$ cat src/rtl/pxl_tx_pkg.sv
// pxl_tx_pkg: shared types, defaults and width helper for pixel_gpio_tx.
package pxl_tx_pkg;
  typedef enum logic {IDLE, WAIT_ACK} state_e;
  localparam int FRAME_BYTES_DEF = 12288;
  function automatic int lvl_w(input int depth);
    return $clog2(depth) + 1;
  endfunction
endpackage

$ cat src/rtl/pxl_tx_fifo.sv
// pxl_tx_fifo: synchronous byte FIFO with registered occupancy and head read-out.
module pxl_tx_fifo
  import pxl_tx_pkg::*;
#(
  parameter int DEPTH = 4,
  parameter int LW    = lvl_w(DEPTH)
) (
  input  logic          clk_i,
  input  logic          rst_i,
  input  logic          push_i,
  input  logic [7:0]    dat_i,
  input  logic          pop_i,
  output logic [7:0]    head_o,
  output logic [LW-1:0] level_o
);
  localparam int AW = $clog2(DEPTH);
  logic [7:0]    mem_q [DEPTH];
  logic [AW-1:0] wr_q, rd_q;
  logic [LW-1:0] level_q, level_d;
  assign level_d = level_q + LW'(push_i) - LW'(pop_i);
  assign head_o  = mem_q[rd_q];
  assign level_o = level_q;
  always_ff @(posedge clk_i)
    if (push_i) mem_q[wr_q] <= dat_i;
  always_ff @(posedge clk_i) begin
    if (rst_i) begin
      wr_q    <= '0;
      rd_q    <= '0;
      level_q <= '0;
    end else begin
      if (push_i) wr_q <= wr_q + 1'b1;
      if (pop_i) rd_q <= rd_q + 1'b1;
      level_q <= level_d;
    end
  end
endmodule

$ cat src/rtl/pixel_gpio_tx.sv
// pixel_gpio_tx: pixel stream to GPIO toggle req/ack bridge with frame EOF flag.
// Optional odd parity output enabled by defining PXL_TX_PARITY_EN.
module pixel_gpio_tx
  import pxl_tx_pkg::*;
#(
  parameter int FIFO_DEPTH  = 4,
  parameter int FRAME_BYTES = FRAME_BYTES_DEF,
  parameter int SYNC_STAGES = 2
) (
  input  logic                         wb_clk_i,
  input  logic                         wb_rst_i,
  input  logic [7:0]                   pxl_dat_i,
  input  logic                         pxl_vld_i,
  output logic                         pxl_rdy_o,
  output logic [7:0]                   gpio_dat_o,
  output logic                         gpio_req_o,
  input  logic                         gpio_ack_i,
  output logic                         gpio_eof_o,
  output logic                         gpio_par_o,
  output logic [lvl_w(FIFO_DEPTH)-1:0] fifo_level_o,
  output logic                         frame_done_o
);
  localparam int LW = lvl_w(FIFO_DEPTH);
  localparam int CW = $clog2(FRAME_BYTES);
  logic [SYNC_STAGES-1:0] sync_q;
  state_e                 state_q;
  logic                   req_q, eof_q, done_q;
  logic [7:0]             dat_q, head;
  logic [CW-1:0]          cnt_q;
  logic [LW-1:0]          level;
  logic                   ack_s, hs_done, push, pop, last;
  assign ack_s     = sync_q[SYNC_STAGES-1];
  assign hs_done   = state_q == WAIT_ACK && ack_s == req_q;
  assign pop       = level != '0 && (state_q == IDLE || hs_done);
  assign pxl_rdy_o = level != LW'(FIFO_DEPTH);
  assign push      = pxl_vld_i && pxl_rdy_o;
  assign last      = cnt_q == CW'(FRAME_BYTES - 1);
  pxl_tx_fifo #(.DEPTH(FIFO_DEPTH), .LW(LW)) u_fifo (
    .clk_i  (wb_clk_i),
    .rst_i  (wb_rst_i),
    .push_i (push),
    .dat_i  (pxl_dat_i),
    .pop_i  (pop),
    .head_o (head),
    .level_o(level)
  );
  // A completed handshake with data waiting relaunches in the same cycle.
  always_ff @(posedge wb_clk_i) begin
    if (wb_rst_i) begin
      sync_q  <= '0;
      state_q <= IDLE;
      req_q   <= 1'b0;
      eof_q   <= 1'b0;
      done_q  <= 1'b0;
      dat_q   <= '0;
      cnt_q   <= '0;
    end else begin
      sync_q <= {sync_q[SYNC_STAGES-2:0], gpio_ack_i};
      done_q <= hs_done && eof_q;
      if (pop) begin
        dat_q   <= head;
        eof_q   <= last;
        req_q   <= ~req_q;
        cnt_q   <= last ? '0 : cnt_q + 1'b1;
        state_q <= WAIT_ACK;
      end else if (hs_done) state_q <= IDLE;
    end
  end
`ifdef PXL_TX_PARITY_EN
  logic par_q;
  always_ff @(posedge wb_clk_i)
    if (wb_rst_i) par_q <= 1'b0;
    else if (pop) par_q <= ~^head;
  assign gpio_par_o = par_q;
`else
  assign gpio_par_o = 1'b0;
`endif
  assign gpio_dat_o   = dat_q;
  assign gpio_req_o   = req_q;
  assign gpio_eof_o   = eof_q;
  assign fifo_level_o = level;
  assign frame_done_o = done_q;
endmodule

$ cat config.mk
export PLATFORM = ihp-sg13g2
export DESIGN_NAME = pixel_gpio_tx
export DESIGN_NICKNAME = d
export VERILOG_FILES = /design/src/rtl/pxl_tx_pkg.sv /design/src/rtl/pxl_tx_fifo.sv /design/src/rtl/pixel_gpio_tx.sv
export SDC_FILE = /design/constraint.sdc
export NUM_CORES = 1
export LEC_CHECK = 0
export ABC_AREA = 1
export BUFFER_PORTS_ARGS = -buffer_cell sg13g2_buf_1
export CORE_MARGIN = 25
export CORE_UTILIZATION = 30
export CTS_CLUSTER_DIAMETER = 100
export DETAILED_ROUTE_END_ITERATION = 7
export GPL_TIMING_DRIVEN = 0
export PLACE_DENSITY = 0.57
export SLEW_MARGIN = 15
export SYNTH_ARGS = -nofsm -noshare
export SYNTH_HDL_FRONTEND = slang
export SYNTH_SLANG_ARGS = --single-unit
$ cat constraint.sdc
create_clock -name wb_clk_i -period 0.9 [get_ports wb_clk_i]
set_input_delay 0.09 -clock wb_clk_i [delete_from_list [all_inputs] [get_ports wb_clk_i]]
set_output_delay 0.09 -clock wb_clk_i [all_outputs]
set_load 0.005 [all_outputs]
==> summary.md, run 1 <==
| Metric | Value |
|---|---|
| DRC violations left | 0 |
| Final Instance Area | between 8000 and 9000 um^2 |
| Site row count | 35 |
| # Max-Cap Violations | 0 |
| Die Y-Extent | between 150 and 200 um |
| Area share of and/or/nand/nor cells after synthesis | 18.3% |
| Period utilisation layout | 135% |
| Final core occ | a little under half |
| Main combinational cell family by area after synthesis | simple AND/OR/NAND/NOR gates |
| RSZ-0062 raised after global routing | true |
| Antenna diode count | 0 |
| Starting DRT DRC Count | around 120 |
| Clock tree from TritonCTS | done |
| Vias | 2910 |
| Hpwl dp | between 7000 and 8000 um |
| Setup TNS | -11.55 ns |
| Post-Route WL | roughly 12000 um |
| Remaining Overflow, GRT | 0 |
| Crit path DAT | between 1 and 1.5 ns |
| Register area share after synthesis | approximately three fifths |
| Post-synthesis compound-gate area fraction | roughly 15% |
| Yosys reg bits | 67 |
| Total track usage | around 4.9% |
| Endpoints failing hold | 1 |
| Worst-Margin Slew | about 0.25 ns |
| Crit path kind | reg2reg |
| Pre-Repair DR Iteration Count | 4 |
| Port bufs | 25 |
| Relative slew margins | between 80% and 90% |
| Routed len/inst | roughly 22 um |
| Worst-path clk slew | approximately 0.030 ns |
| Status | finished, violations left |
| Placer's final routability congestion estimate | 0.459 |
| Width of the die | around 190 um |
| Startpoint Class | flip-flop |
| Warnings from Yosys | 1 |
| Die area | roughly 35000 um^2 |
| CTS H-tree depth | 4 |
| I/O pins | 28 |
| Nets | ~560 |
| Tot Pwr | 0.0126 W |
| ANT nets after route | 0 |
| Core Region | approximately 18000 um^2 |
| Syn avg cell area | around 16 um^2 |
| Dpl ws | -0.666 ns |
| Crit path capture type | flip-flop |
| Initial core utilization | approximately 31% |
| Pwr/cell area | 1470 nW/um^2 |
| Clk buf depth | 2 |
| DP Area | 6420 um^2 |
| Storage cell area | 3290 um^2 |
| Cell count after synthesis | between 300 and 400 |
| Post-synth cell types | 26 |
| Hold WC Path Type | in2reg |
| Fin crit period | 1.21 ns |
| Area growth, synth to finish | 52.7% |
| Mux share of post-synthesis cell area | 0% |
| Vias in the first global route | 2922 |
| Total CTS buffers | 17 |
| Multi-input combinational cell area | approximately 2000 um^2 |
| Slew Limit Fails | 0 |
| Worst-skew pair later-pin latency | between 0.3 and 0.4 ns |
| Fin Clk Skew | approximately 0.0040 ns |
| Fillers | about 1000 |
| Worst-path fanout max | 3 |
| First-pass GRT wire length | between 15000 and 20000 um |
| Clock sinks | 67 |
| Max Freq | between 800 and 900 MHz |
| Max-fanout violation count | 1 |
| Post-synthesis xor/xnor area fraction | less than 1% |
| CP Data Required Time | approximately 1.1 ns |
| VDD IR-drop max | 17.6 mV |
| Initial antenna violation count | 0 |
| Root Driver | buf_4 |
| Hold Slack | -0.0721 ns |
| Largest net degree at the start of global routing | 17 |
| Setup WS post-layout | -0.312 ns |
| CTS Hold Bufs | 9 |
| Violated checks | negative hold slack, max-fanout violations, negative setup slack |
| DR vias/cell | 5.18 |
| P_leak | ~650 nW |
| Tapcells inserted | 0 |
| # setup viols final | between 60 and 70 |
| Synthesized area | between 5000 and 6000 um^2 |
| Share of cells above drive strength 1 | 21.0% |
path summary, 6_finish.rpt:
kind                                 start              to  slack (ns)  cells past startpoint
worst max-delay path            gpio_req_o        cnt_q[7]       -0.31                     10
worst min-delay path              wb_rst_i  u_fifo.rd_q[1]       -0.07                      2
worst max register to register  gpio_req_o        cnt_q[7]       -0.31                     10
worst min register to register   sync_q[0]       sync_q[1]        0.27                      1
metrics by stage:
step / std cells / hold WS [ns]
5_1_grt: 562 / -0.0828
3_3_place_gp: 439 / 0.241
4_1_cts: 542 / -0.0845
6_report: 562 / -0.0721
2_1_floorplan: 414 / 0.180
3_5_place_dp: 454 / 0.243
layout by cell type, fill, tap and decap left out, types with 2 or more instances in the layout:
master,count
buf_1,77
o21ai_1,68
tiehi,67
dfrbpq_1,60
inv_1,44
nand2_1,38
buf_8,36
nor2_1,23
a21oi_1,19
nand3_1,14
nand2_2,14
buf_16,13
buf_2,9
dlygate4sd3_1,9
nor3_1,8
nor3_2,8
buf_4,7
dfrbpq_2,7
inv_2,6
a21oi_2,6
nor2_2,4
nor2b_1,4
inv_8,3
inv_4,3
and3_1,3
nand4_1,2
nand2b_1,2
nor2b_2,2
power by group:
part	switching, W	total (W)	internal (W)
combinational	0.00195	0.00456	0.00261
clock	0.000893	0.00230	0.00141
sequential	0.000345	0.00570	0.00536
total	0.00319	0.0126	0.00938
kinds of logic (layout without fill, tap and decap cells):
family          count (synthesis)  count (layout)
compound gates                 94              94
simple gates                  124             124
buf+inv                        59             207
flops                          67              67
other cells                     2              68
xor+xnor                        2               2
cell usage after synthesis (all sizes together):
library cell / count / area [um^2]
nand2: 52 / 392
a22oi: 1 / 10.8
inv: 43 / 241
nand3b: 1 / 12.7
tiehi: 1 / 7.26
nor2b: 6 / 54.4
nor3: 16 / 152
o21ai: 68 / 617
and3: 3 / 38.1
nand2b: 2 / 18.1
dfrbpq: 67 / 3280
buf: 16 / 143
nor2: 27 / 196
nand3: 14 / 127
xnor2: 1 / 14.5
xor2: 1 / 14.5
tielo: 1 / 7.26
a21oi: 25 / 227
nand4: 2 / 21.8
and2: 1 / 9.07
final cells by class:
class / instances / share of cell area (%)
Buffer: 14 / 3.36
Sequential cell: 67 / 38.6
Clock buffer: 19 / 4.76
Clock inverter: 13 / 0.829
Timing Repair Buffer: 118 / 19.2
Multi-Input combinational cell: 220 / 24.0
Tie cell: 68 / 5.78
Inverter: 43 / 3.51
flip-flops by register name, summed over array words and instances (netlist names):
| register | cells |
|---|---|
| u_fifo.mem_q | 32 |
| cnt_q | 14 |
| gpio_dat_o | 8 |
| u_fifo.level_o | 3 |
| sync_q | 2 |
| u_fifo.rd_q | 2 |
| u_fifo.wr_q | 2 |
| frame_done_o | 1 |
| gpio_eof_o | 1 |
| gpio_req_o | 1 |
| state_q | 1 |
what timing repair did:
item	4_1_cts	5_1_grt
setup buffers	48	25
pin swaps	31	23
endpoints found under the hold margin	24	1
resized for setup	96	39
endpoints found under the setup margin	64	65
worst max-delay path, stage by stage, from the launching register on:
cell	delay, ns
dfrbpq_2	0.20
inv_4	0.03
nand2_2	0.06
nand3_1	0.07
nand3_1	0.19
buf_1	0.12
buf_2	0.09
nor2_2	0.08
and2_1	0.13
nor2_1	0.05
nor3_2	0.07
routing by layer:
metal / routed length (um) / track usage (%) / vias to the layer above
Metal4: 231 / 0 / 2
Metal3: 5240 / 7.62 / 52
Metal1: - / - / 1552
Metal5: 7 / 0 / -
Metal2: 6850 / 12.4 / 1304
No activity file was read; power rests on OpenSTA's default activity.
==> inputs of run 2 (changes only) <==
--- a/config.mk
+++ b/config.mk
@@ -13,6 +13,7 @@
 export DETAILED_ROUTE_END_ITERATION = 7
 export GPL_TIMING_DRIVEN = 0
 export PLACE_DENSITY = 0.57
+export REMOVE_ABC_BUFFERS = 1
 export SLEW_MARGIN = 15
 export SYNTH_ARGS = -nofsm -noshare
 export SYNTH_HDL_FRONTEND = slang
==> summary.md, run 2 (synthesized netlist as in run 1, its figures left out) <==
| Metric | Value |
|---|---|
| Startpoint Class | flip-flop |
| Tapcells inserted | 0 |
| Placer's final routability congestion estimate | roughly 0.46 |
| Antenna diode count | 0 |
| First-pass GRT wire length | around 19000 um |
| # setup viols final | 64 |
| Clk buf depth | 2 |
| Slew Limit Fails | 0 |
| DR vias/cell | between 4 and 5 |
| Largest net degree at the start of global routing | 17 |
| Period utilisation layout | 129% |
| CTS H-tree depth | 4 |
| Vias in the first global route | 2878 |
| Max-fanout violation count | 1 |
| Width of the die | 186 um |
| CP Data Required Time | roughly 1.1 ns |
| Status | finished, violations left |
| Site row count | 35 |
| Wl on Metal2 | 7010 um |
| DRC violations left | 0 |
| Port bufs | 26 |
| Endpoints failing hold | 0 |
| Nets | about 570 |
| DP Area | around 6300 um^2 |
| Fin crit period | between 1 and 1.5 ns |
| Post-Route WL | 12000 um |
| RSZ-0062 raised after global routing | true |
| Worst-skew pair later-pin latency | 0.34 ns |
| Most common cell after layout, fill and taps aside | buf_1 |
| Die Y-Extent | about 190 um |
| Core Region | approximately 18000 um^2 |
| Clock sinks | 67 |
| Total CTS buffers | 17 |
| Crit path kind | reg2reg |
| Violated checks | max-fanout violations, negative setup slack |
| VDD IR-drop max | 26.9 mV |
| Remaining Overflow, GRT | 0 |
| Worst-Margin Slew | 0.218 ns |
| Hpwl dp | 7650 um |
| Placed cell count | around 450 |
| Total track usage | roughly 4.9% |
| Commonest cells after routing, fill and taps aside | buf_1 (84), o21ai_1 (68), tiehi (67) |
| Clock tree from TritonCTS | done |
| Max Freq | about 860 MHz |
| Hold WC Path Type | in2reg |
| Setup TNS | -8.59 ns |
| P_leak | between 600 and 700 nW |
| ANT nets after route | 0 |
| Setup WS post-layout | -0.263 ns |
| Area growth, synth to finish | 51.5% |
| Top reg by flops | u_fifo.mem_q |
| Fin Clk Skew | 0.00247 ns |
| Pwr/cell area | around 1400 nW/um^2 |
| Metal3 WL | 4590 um |
| Starting DRT DRC Count | around 140 |
| Routed len/inst | between 20 and 25 um |
| # Max-Cap Violations | 0 |
| Crit path DAT | roughly 1.4 ns |
| Final Non-Filler Cells | ~570 |
| Worst-path fanout max | 4 |
| I/O pins | 28 |
| Worst-path clk slew | ~0.03 ns |
| Vias | 2847 |
| Die area | 34800 um^2 |
| Initial antenna violation count | 0 |
| Metal4 Wirelength | ~400 um |
| Relative slew margins | between 90 and 100% |
| Pre-Repair DR Iteration Count | 4 |
| Share of cells above drive strength 1 | 22.8% |
| Root Driver | buf_4 |
| Final Instance Area | 8470 um^2 |
| Crit path capture type | flip-flop |
| Initial core utilization | between 30% and 40% |
| Max reg flops | 32 |
## run 2: cell count changes in the layout (fill, tap and decap cells not counted), sizes merged
cell | previous run | this run
buf | 142 | 151
## run 2: final timing paths
check,from,end,slack [ns],depth (start not counted)
worst max-delay path,gpio_req_o,cnt_q[8],-0.26,9
worst min-delay path,wb_rst_i,u_fifo.rd_q[1],0.05,3
worst max register to register,gpio_req_o,cnt_q[8],-0.26,9
worst min register to register,sync_q[0],sync_q[1],0.26,1
## run 2: routing by layer
layer	share of wire (%)	vias up	global-route usage [%]
Metal1	-	1576	-
Metal2	58	1222	13.3
Metal3	38	49	6.85
Metal4	3.3	0	0
Metal5	0	-	0
## run 2: critical path: stages, from the launching register on
cell,delay (ns)
dfrbpq_2,0.21
nand2_2,0.06
nand3_1,0.08
nand3_1,0.16
nor3_2,0.15
buf_2,0.12
buf_2,0.08
buf_8,0.07
nor2_2,0.03
nor3_1,0.07
## run 2: layout make-up
cell class                 count  area [um^2]
multi-input combinational    220         2090
sequential                    67         3290
inverter                      43          285
clock inverter                13         70.8
tie                           68          494
timing repair buffer         143         1840
clock buffer                  17          392
fill                        1082         9510
## run 2: timing repair
| action | 4_1_cts | 5_1_grt |
|---|---|---|
| gates resized for setup | 111 | 47 |
| hold buffers | 9 | 0 |
| hold endpoints to repair | 30 | 0 |
| setup buffers | 74 | 31 |
| setup endpoints to repair | 65 | 66 |
| pin swaps | 24 | 22 |
## run 2: metrics by stage
| step | hold slack [ns] | setup WS [ns] | power (W) | util (%) |
|---|---|---|---|---|
| final | 0.0528 | -0.263 | 0.0119 | 47.1 |
| after floorplan | 0.143 | -0.376 | 0.00697 | - |
| after global placement | 0.241 | -0.836 | 0.00750 | 34.0 |
| after global routing | 0.0550 | -0.345 | 0.0126 | 47.1 |
| after detailed placement | 0.243 | -0.578 | 0.00776 | 35.0 |
| after CTS | 0.0535 | -0.224 | 0.0115 | 45.1 |
## run 2: where the power goes
group	internal (W)	total, W	switching, W
logic	0.00214	0.00392	0.00178
clock network	0.00138	0.00227	0.000886
registers	0.00536	0.00573	0.000364
